### src/rtl/arb2_pkg.sv
// Shared types and constants for the two-source arbiter/selector.
package arb2_pkg;

    typedef enum logic {
        EMPTY = 1'b0,
        FULL  = 1'b1
    } state_t;

    // Source encoding matches the downstream mux select polarity.
    localparam logic SRC0 = 1'b1;
    localparam logic SRC1 = 1'b0;

    localparam int DEFAULT_WIDTH = 8;

endpackage

### src/rtl/arb2_grant.sv
// Combinational grant for two sources; round-robin on ties unless ARB2_FIXED_PRIO_EN
// is defined, in which case source 0 always wins.
module arb2_grant
    import arb2_pkg::*;
(
    input  logic       valid0,
    input  logic       valid1,
`ifndef ARB2_FIXED_PRIO_EN
    input  logic       last_gnt,
`endif
    output logic [1:0] gnt
);

    always_comb begin
        gnt = 2'b00;
        if (valid0 && valid1) begin
`ifdef ARB2_FIXED_PRIO_EN
            gnt = 2'b01;
`else
            // Tie: the source not served last goes next.
            gnt = (last_gnt == SRC1) ? 2'b01 : 2'b10;
`endif
        end else if (valid0) begin
            gnt = 2'b01;
        end else if (valid1) begin
            gnt = 2'b10;
        end
    end

endmodule

### src/rtl/arb2_sel.sv
// Two-source arbiter feeding a one-entry output register with ready/valid handshake.
// Optional fixed-priority build: define ARB2_FIXED_PRIO_EN.
module arb2_sel
    import arb2_pkg::*;
#(
    parameter int WIDTH = DEFAULT_WIDTH
) (
    input  logic             clk,
    input  logic             rst_n,
    input  logic [WIDTH-1:0] in0,
    input  logic             in0_valid,
    output logic             in0_ready,
    input  logic [WIDTH-1:0] in1,
    input  logic             in1_valid,
    output logic             in1_ready,
    output logic [WIDTH-1:0] out,
    output logic             sel,
    output logic             out_valid,
    input  logic             out_ready
);

    state_t     state;
    state_t     state_next;
    logic       load_ok;
    logic       accept;
    logic [1:0] gnt;

`ifdef ARB2_FIXED_PRIO_EN
    arb2_grant u_grant (
        .valid0 (in0_valid),
        .valid1 (in1_valid),
        .gnt    (gnt)
    );
`else
    logic last_gnt;

    arb2_grant u_grant (
        .valid0   (in0_valid),
        .valid1   (in1_valid),
        .last_gnt (last_gnt),
        .gnt      (gnt)
    );

    always_ff @(posedge clk or negedge rst_n) begin
        if (!rst_n) begin
            last_gnt <= SRC1;
        end else if (accept) begin
            last_gnt <= gnt[0] ? SRC0 : SRC1;
        end
    end
`endif

    // Readies are gated by rst_n so nothing is offered while reset is held.
    assign load_ok   = (state == EMPTY) || out_ready;
    assign in0_ready = rst_n && load_ok && gnt[0];
    assign in1_ready = rst_n && load_ok && gnt[1];
    assign accept    = in0_ready || in1_ready;
    assign out_valid = (state == FULL);

    always_ff @(posedge clk or negedge rst_n) begin
        if (!rst_n) begin
            state <= EMPTY;
        end else begin
            state <= state_next;
        end
    end

    always_comb begin
        state_next = state;
        case (state)
            EMPTY: if (accept) state_next = FULL;
            FULL:  if (out_ready && !accept) state_next = EMPTY;
            default: state_next = EMPTY;
        endcase
    end

    always_ff @(posedge clk or negedge rst_n) begin
        if (!rst_n) begin
            out <= '0;
            sel <= 1'b0;
        end else if (accept) begin
            out <= gnt[0] ? in0 : in1;
            sel <= gnt[0] ? SRC0 : SRC1;
        end
    end

endmodule

### config.mk
export PLATFORM = asap7
export DESIGN_NAME = arb2_sel
export DESIGN_NICKNAME = d
export VERILOG_FILES = /design/src/rtl/arb2_pkg.sv /design/src/rtl/arb2_grant.sv /design/src/rtl/arb2_sel.sv
export SDC_FILE = /design/constraint.sdc
export NUM_CORES = 1
export LEC_CHECK = 0
export BUFFER_PORTS_ARGS = -buffer_cell BUFx2_ASAP7_75t_R
export CORE_MARGIN = 1
export CORE_UTILIZATION = 49
export CORNER = BC
export DETAILED_ROUTE_END_ITERATION = 6
export GPL_ROUTABILITY_DRIVEN = 0
export GPL_TIMING_DRIVEN = 0
export PLACE_DENSITY_LB_ADDON = 0.05
export SYNTH_ARGS = -nofsm -noshare
export SYNTH_HDL_FRONTEND = slang
export SYNTH_HIERARCHICAL = 1
export SYNTH_MINIMUM_KEEP_SIZE = 0
export SYNTH_SLANG_ARGS = --single-unit
export TNS_END_PERCENT = 5
### constraint.sdc
# times in ps, capacitances in fF
create_clock -name clk -period 319 [get_ports clk]
set_input_delay 15.95 -clock clk [delete_from_list [all_inputs] [get_ports clk]]
set_output_delay 15.95 -clock clk [all_outputs]
set_load 10 [all_outputs]
==> flow_summary_export.csv, run 1 <==
group,metric,value,unit
synthesis,synthTopCellsByArea,"DFFASRHQNx1 43%, AOI21x1 12%, OA211x2 12%",
min_path,hold_start,"out_ready",
cells_and_area,drive_gt1_frac,0.496,
power,leakagePower,6.23,nW
sta,slew_violations,0,
synthesis,synth_largest_area_cell,"DFFASRHQNx1",
synthesis,ys_seq_area_frac,0.432,
cts,hold_buffers,3,
grt,grtUsagem4,0.0417,
grt,grt_max_degree,11,
route,first_pass_iters,2,
setup_path,crit_path_end_kind,"output pin",
place,dp_worst_setup_slack,145,ps
outcome,outcome,"finished, final reports clean",
sta,period_share,0.616,
setup_path,crit_arrival,181,ps
cts,cts.repair.resized,0,
job,drv_cap,0,
power,powerDensity,18400,nW/µm²
route,final_antenna_net_count,0,
cts,cts_sinks,10,
sta,relSlewSlack,0.771,
synthesis,synth_common_cells,"18 x INVx1, 10 x DFFASRHQNx1, 9 x AOI21x1, 9 x OA211x2, 8 x NAND2x1",
grt,grt_use_m3,0.118,
setup_path,crit_path_frequent_cell,"BUFx6f",
die,die_area,38.8,µm²
setup_path,rr_endpoint,"out[2]",
cts,cts_buffers,3,
min_path,hold_path_class,"in2reg",
synthesis,ys_warn_count,33,
die,core,16.8,µm²
route,vias,706,
sta,max_freq,5090,MHz
synthesis,synth-seq-cells,10,
min_path,hold_end,"out_valid",
cts,clock_path_buffers,2,
setup_path,critPathKind,"reg2out",
sta,hold_viol_final,0,
die,fp.dieW,6.23,µm
sta,setup_tns,0,ps
die,boundaryPins,33,
setup_path,critical_path_required,303,ps
setup_path,reg2reg_depth,6,
route,wire_per_inst,1.15,µm
sta,period_minus_slack,197,ps
route,dr.first_iter.drc_count,10,
sta,setup_viol,0,
setup_path,worstPathMaxFanout,10,
synthesis,syn_area_per_cell,0.131,µm²
die,die_h,6.23,µm
sta,worst_pin_slew,73.4,ps
route,drc_errors,0,
cts,htreeDepth,1,
grt,grt.overflow.total,0,
min_path,min_path_cells,3,
power,max-vdd-ir-drop,4780,µV
route,routed_via_density,4.87,
synthesis,yosysMostFrequentCell,"INVx1",
cells_and_area,diodes,0,
sta,finClkSkew,1.11,ps
cells_and_area,area_growth,48.0,%
synthesis,ys.flop_type,"DFFASRHQNx1",
place,dp_hpwl,138,µm
setup_path,cpLargestDelayFamily,"buffers and inverters",
die,row_count,15,
grt,busiest_layer,"M3",
synthesis,synth_top_area_frac,0.432,
cells_and_area,final_nets,137,
sta,layout_setup_ws,122,ps
setup_path,r2r_start,"last_gnt",
grt,grt_pass1_vias,744,
cts,tritoncts,"done",
power,finalPower,0.239,mW
place,io_buffers,32,
setup_path,cp_num_buf_inv,4,
synthesis,synth_cell_types,15,
sta,rsz0062_at_grt,"no",
grt,grtUsagem2,0.102,
synthesis,synth_area,8.78,µm²
route,drt-total-wl,167,µm
setup_path,slowest_delay,45,ps
cts,cts-root-buf,"BUFx2",
synthesis,async_reset_ff_frac,1.00,
setup_path,critPathLaunchType,"flip-flop",
cts,clkLatencyLatePin,29,ps
cts,postCtsSetupBuffers,0,
cts,path_clk_slew,14,ps
setup_path,path_cells,"INVx1, AOI21x1, BUFx6f, BUFx6f, AND2x2, BUFx2",
grt,grt_pass1_wl,277,µm
grt,grt.total_usage,0.0609,
synthesis,synthCells,67,
die,initial_core_util,0.521,
setup_path,regToRegSetupSlack,143,ps
setup_path,cpMaxStageDelayCell,"DFFASRHQNx1",
==> tightest hold or removal path: stages <==
cell and delay, ps:
BUFx2 10, BUFx2 15, OAI21x1 7
==> how the worst max path moves through the flow <==
stage / cells after the start / end / start
2_1_floorplan: 6 / out[0] / last_gnt
3_3_place_gp: 6 / out[4] / last_gnt
3_5_place_dp: 6 / out[2] / last_gnt
4_1_cts: 6 / in0_ready / last_gnt
5_1_grt: 6 / in0_ready / last_gnt
6_report: 6 / in0_ready / last_gnt
==> cell usage in the layout, fill, tap and decap left out <==
master,n
BUFx2,39
OA221x2,1
NAND2x1,8
DFFASRHQNx1,10
BUFx8,1
INVx2,1
OA21x2,2
OAI21x1,2
BUFx6f,2
OA211x2,9
TIEHIx1,10
NOR2x1,1
OR2x2,1
AND2x2,1
AOI21x1,9
INVx1,18
==> layout make-up <==
| class | count | area [µm²] |
|---|---|---|
| plain buffers | 3 | 0.365 |
| clock buffers | 4 | 0.394 |
| fillers | 101 | 3.85 |
| inverters | 19 | 0.846 |
| multi-input cells | 34 | 3.73 |
| flip-flops and latches | 10 | 3.79 |
| well taps | 30 | 0.875 |
| tie cells | 10 | 0.437 |
| repair buffers | 35 | 2.55 |
==> state kept, by name, summed over array words and instances (netlist names) <==
name,flops
out,8
last_gnt,1
out_valid,1
==> stage by stage <==
step / std cells / util / area (µm²) / hold slack, ps
after floorplan: 76 / - / 9.17 / -0.953
after global placement: 138 / 0.735 / 12.4 / 20.4
after detailed placement: 138 / 0.735 / 12.4 / 20.6
after CTS: 145 / 0.771 / 13.0 / 6.32
after global routing: 145 / 0.771 / 13.0 / 6.37
final: 145 / 0.771 / 13.0 / 6.86
==> report_power, final <==
part           leakage (nW)  internal [mW]  switching [mW]
registers              1.21         0.0642          0.0119
clock network         0.283         0.0266          0.0164
logic                  4.73         0.0381          0.0820
==> kinds of logic (layout without fill, tap and decap cells) <==
family                 count (synthesis)  count (layout)  synth area share
buffers and inverters                 22              61             0.138
AOI/OAI and AO/OA                     23              23             0.316
other                                  1              10           0.00498
and+or+nand+nor                       11              11             0.110
DFF                                   10              10             0.432
==> metal layers <==
layer	vias up	wire, µm
M7	-	0
M6	0	0
M5	0	21
M4	23	18
M3	47	75
M2	339	52
M1	297	-
Note: power is estimated with default switching activity, not from simulation.
==> run 2: changes to the inputs <==
CORE_UTILIZATION = 41   (was 49)
clock period = 179 ps   (was 319 ps; I/O delays follow)
==> run 2 against run 1 <==
Effect of this change: flip-flop and latch count did not move; power rose by 74%; hold slack got worse by 1.7 ps; via count rose by 5.7%; largest power group unchanged; worst setup slack got worse by 120 ps.
==> flow_summary_export.csv, run 2 (synthesis gave the netlist of run 1 again) <==
group,metric,value,unit
grt,grt_max_degree,11,
setup_path,startpoint,"last_gnt",
route,first_pass_iters,4,
die,core,19.8,µm²
die,die_h,6.63,µm
sta,max_freq,5700,MHz
grt,busiest_layer,"M3",
grt,grt_pass1_wl,300,µm
power,leakagePower,6.71,nW
route,vias,746,
grt,grt_use_m3,0.106,
setup_path,path_cells,"INVx3, OA21x2, OA211x2, BUFx3, BUFx6f",
cells_and_area,post-route-util,0.685,
cts,cts_sinks,10,
power,powerDensity,30600,nW/µm²
sta,relSlewSlack,0.765,
sta,finClkSkew,1.47,ps
sta,worst_pin_slew,75.1,ps
setup_path,critPathLaunchType,"flip-flop",
cells_and_area,final_nets,143,
min_path,hold_path_class,"in2reg",
cells_and_area,area_growth,54.7,%
cts,tritoncts,"done",
cells_and_area,final_cell_area,13.6,µm²
outcome,outcome,"finished, final reports clean",
setup_path,cp_num_buf_inv,3,
sta,rsz0062_at_grt,"yes",
setup_path,crit_arrival,167,ps
sta,setup_viol,0,
die,fp.dieW,6.63,µm
cells_and_area,drive_gt1_frac,0.525,
sta,period_share,0.981,
route,final_antenna_net_count,0,
cts,htreeDepth,1,
grt,grtUsagem4,0.0235,
die,initial_core_util,0.443,
cells_and_area,final_common_cell,"BUFx2",
place,dp_hpwl,141,µm
job,drv_cap,0,
cells_and_area,fillers,118,
sta,slew_violations,0,
power,finalPower,0.415,mW
cts,cts_buffers,3,
grt,grt.total_usage,0.0547,
setup_path,critical_path_required,170,ps
die,row_count,16,
cells_and_area,largest-register,"out",
route,dr.first_iter.drc_count,12,
setup_path,critPathKind,"reg2out",
grt,grt.overflow.total,0,
route,drc_errors,0,
power,max-vdd-ir-drop,8930,µV
sta,period_minus_slack,176,ps
route,drt-total-wl,186,µm
cts,cts-root-buf,"BUFx2",
sta,hold_viol_final,0,
setup_path,cpLargestDelayFamily,"compound AO/OA/AOI/OAI gates",
cells_and_area,final_cell_mix,"37 x BUFx2, 17 x INVx1, 10 x DFFASRHQNx1, 10 x TIEHIx1",
setup_path,worstPathMaxFanout,3,
place,placed_area,12.5,µm²
place,io_buffers,32,
setup_path,crit_path_end_kind,"output pin",
die,die_area,43.9,µm²
die,boundaryPins,33,
setup_path,slowest_delay,48,ps
cells_and_area,largest_reg_flops,8,
grt,grtUsagem2,0.0961,
cts,path_clk_slew,14,ps
grt,grt_pass1_vias,827,
cts,clock_path_buffers,2,
setup_path,r2r_start,"last_gnt",
route,wire_per_inst,1.22,µm
cells_and_area,diodes,0,
min_path,hold_start,"in1[5]",
setup_path,cpMaxStageDelayCell,"DFFASRHQNx1",
route,routed_via_density,4.91,
cts,clkLatencyLatePin,28,ps
==> run 2: metrics by stage <==
step	std cells	hold slack [ps]	worst slack, ps	setup TNS [ps]
floorplan	76	-7.95	-1.06	-8.45
CTS	148	5.22	0.300	0
finish	152	5.17	3.45	0
detailed placement	140	13.4	7.06	0
global route	152	5.18	-0.873	-0.873
global placement	140	13.1	7.72	0
==> run 2: worst min-delay path, stage by stage <==
cell and delay, ps:
BUFx2 10, INVx1 4, OA211x2 17, AOI21x1 5
==> run 2: where the power goes <==
part / total (mW) / internal, mW / switching (mW)
Sequential: 0.136 / 0.114 / 0.0215
Combinational: 0.229 / 0.0793 / 0.150
Clock: 0.0500 / 0.0226 / 0.0274
Total: 0.415 / 0.216 / 0.199
==> run 2: worst paths after layout <==
path / cells after the start / slack [ps] / to
worst max-delay path: 5 / 3 / in1_ready
worst min-delay path: 4 / 5 / out[5]
worst max register to register: 6 / 11 / out[6]
worst min register to register: 1 / 39 / out[0]
max in group asynchronous: 3 / 160 / out[3]
min in group asynchronous: 3 / 7 / out_valid
==> run 2: cell type report <==
type | instances | area [µm²] | share of cell area
multi-input combinational | 34 | 3.73 | 0.275
buffer | 3 | 0.379 | 0.0279
tap | 32 | 0.933 | 0.0687
clock buffer | 3 | 0.219 | 0.0161
timing repair buffer | 41 | 3.21 | 0.236
inverter | 19 | 0.875 | 0.0644
sequential | 10 | 3.79 | 0.279
tie | 10 | 0.437 | 0.0322
==> run 2: repair_timing <==
item	4_1_cts	5_1_grt
hold buffers	4	0
setup buffers	1	4
endpoints found under the setup margin	2	3
endpoints found under the hold margin	11	0
cloned	0	0
resized for setup	3	3
==> run 2: metal layers <==
metal | up-vias | wire length [µm]
M1 | 308 | -
M2 | 363 | 53
M3 | 51 | 90
M4 | 24 | 22
M5 | 0 | 20
M6 | 0 | 0
M7 | - | 0
==> run 3: changes to the inputs <==
CAP_MARGIN = 10   (was unset)
CORE_ASPECT_RATIO = 0.8   (was unset)
PLACE_DENSITY = 0.75   (was unset)
PLACE_DENSITY_LB_ADDON = unset   (was 0.05)
==> run 3 against run 2 <==
Effect of this change: sequential share of layout area down 0.12 points; flip-flop and latch count unchanged; cell count down 2.0%; core utilization down 2.8 points; register-to-register slack worse by 9 ps; hold slack worse by 1.4 ps; first-iteration DRC count down 8.3%; worst setup slack worse by 1.8 ps; design area up 0.43%.
==> flow_summary_export.csv, run 3 (synthesis gave the netlist of run 1 again) <==
group,metric,value,unit
power,powerDensity,32600,nW/µm²
route,final_antenna_net_count,0,
die,initial_core_util,0.422,
route,first_pass_iters,2,
cts,cts-root-buf,"BUFx2",
grt,grt.overflow.total,0,
power,max-vdd-ir-drop,9490,µV
cells_and_area,diodes,0,
cells_and_area,register_area,3.79,µm²
die,boundaryPins,33,
die,fp.dieW,7.17,µm
setup_path,critPathKind,"reg2reg",
sta,hold_viol_final,0,
sta,finClkSkew,2.07,ps
place,dp_hpwl,159,µm
min_path,hold_start,"in1[3]",
setup_path,reg2reg_depth,6,
setup_path,worstPathMaxFanout,8,
cts,path_clk_slew,15,ps
grt,grt_max_degree,11,
cts,htreeDepth,1,
route,drc_errors,0,
cells_and_area,largest_reg_flops,8,
route,drt-total-wl,202,µm
cts,clock_path_buffers,2,
cts,tritoncts,"done",
cells_and_area,area_growth,55.3,%
cells_and_area,largest-register,"out",
cells_and_area,multi_input_area,3.79,µm²
route,m3_wirelength,96,µm
min_path,min_path_cells,4,
job,drv_cap,0,
die,row_count,15,
route,vias,780,
sta,setup_viol,0,
cells_and_area,fin_cells,149,
die,core,20.8,µm²
cells_and_area,final_cell_mix,"37 x BUFx2, 17 x INVx1, 10 x DFFASRHQNx1, 10 x TIEHIx1",
setup_path,crit_arrival,192,ps
setup_path,startpoint,"last_gnt",
cts,cts_sinks,10,
die,die_h,6.14,µm
sta,rsz0062_at_grt,"yes",
setup_path,critPathLaunchType,"flip-flop",
power,leakagePower,6.87,nW
grt,grt_pass1_vias,810,
route,dr.first_iter.drc_count,11,
cells_and_area,drive_gt1_frac,0.521,
grt,grt.total_usage,0.0642,
sta,slew_violations,0,
route,wl_m2,60,µm
cells_and_area,post-route-util,0.656,
route,highest_layer,"M5",
die,die_area,44.0,µm²
setup_path,r2r_start,"last_gnt",
cts,clkLatencyLatePin,30,ps
grt,grt_pass1_wl,334,µm
sta,max_freq,5640,MHz
sta,worst_pin_slew,73.9,ps
cts,cts_buffers,3,
cells_and_area,final_nets,141,
route,wl_m4,24,µm
sta,period_share,0.991,
min_path,hold_path_class,"in2reg",
sta,period_minus_slack,177,ps
route,routed_via_density,5.23,
sta,relSlewSlack,0.769,
cells_and_area,final_common_cell,"BUFx2",
cells_and_area,fillers,126,
outcome,outcome,"finished, final reports clean",
place,io_buffers,32,
place,place_inst,138,
setup_path,crit_path_end_kind,"flip-flop",
setup_path,critical_path_required,194,ps
route,wire_per_inst,1.36,µm
[run 3: cell types whose count changed in the layout (fill, tap and decap cells not counted)]
cell    before  now
BUFx3        6    3
AND2x2       1    0
AND2x4       0    1
BUFx6f       4    5
BUFx8        0    1
[run 3: critical path, cell delays in order (launching register included)]
cell and delay, ps:
DFFASRHQNx1 50, INVx3 9, OA21x2 20, BUFx6f 13, OA221x2 29, OA211x2 31
AOI21x1 9
[run 3: cell type report]
class	count	share of cell area
inverters	19	0.0642
well taps	30	0.0642
tie cells	10	0.0321
plain buffers	2	0.0214
repair buffers	40	0.233
multi-input cells	34	0.278
flip-flops and latches	10	0.278
clock buffers	4	0.0289
[run 3: layer usage]
layer  vias to the layer above  GRT usage
M4                          23     0.0376
M6                           0          0
M3                          56      0.134
M2                         396      0.104
M1                         305          -
M7                           -          0
M5                           0     0.0424
[run 3: per-stage QoR]
stage | power [mW] | setup TNS [ps] | hold WS [ps] | area (µm²) | setup slack, ps
2_1_floorplan | 0.303 | -8.45 | -7.95 | 9.21 | -1.06
6_report | 0.444 | 0 | 3.81 | 13.6 | 1.61
3_5_place_dp | 0.355 | 0 | 13.6 | 12.4 | 4.29
5_1_grt | 0.456 | -1.73 | 4.03 | 13.6 | -1.04
3_3_place_gp | 0.352 | 0 | 13.7 | 12.4 | 6.75
4_1_cts | 0.442 | 0 | 4.10 | 13.5 | 1.01
[run 3: worst paths after layout]
kind,slack (ps),end
max in group asynchronous,160,out_valid
setup reg to reg,2,out[7]
setup / recovery,2,out[7]
hold / removal,4,out[3]
hold reg to reg,39,out[2]
min in group asynchronous,5,out[5]
[run 3: where the power goes]
| part | switching, mW | total (mW) | internal [mW] |
|---|---|---|---|
| Combinational | 0.151 | 0.229 | 0.0788 |
| Sequential | 0.0229 | 0.137 | 0.114 |
| Clock | 0.0301 | 0.0775 | 0.0474 |
[run 3: repair_timing]
action	4_1_cts	5_1_grt
endpoints found under the hold margin	11	0
setup endpoints to repair	2	2
setup buffers	3	1
hold buffers	4	0
gates resized for setup	5	2
pin swaps	0	1
gates cloned	0	0
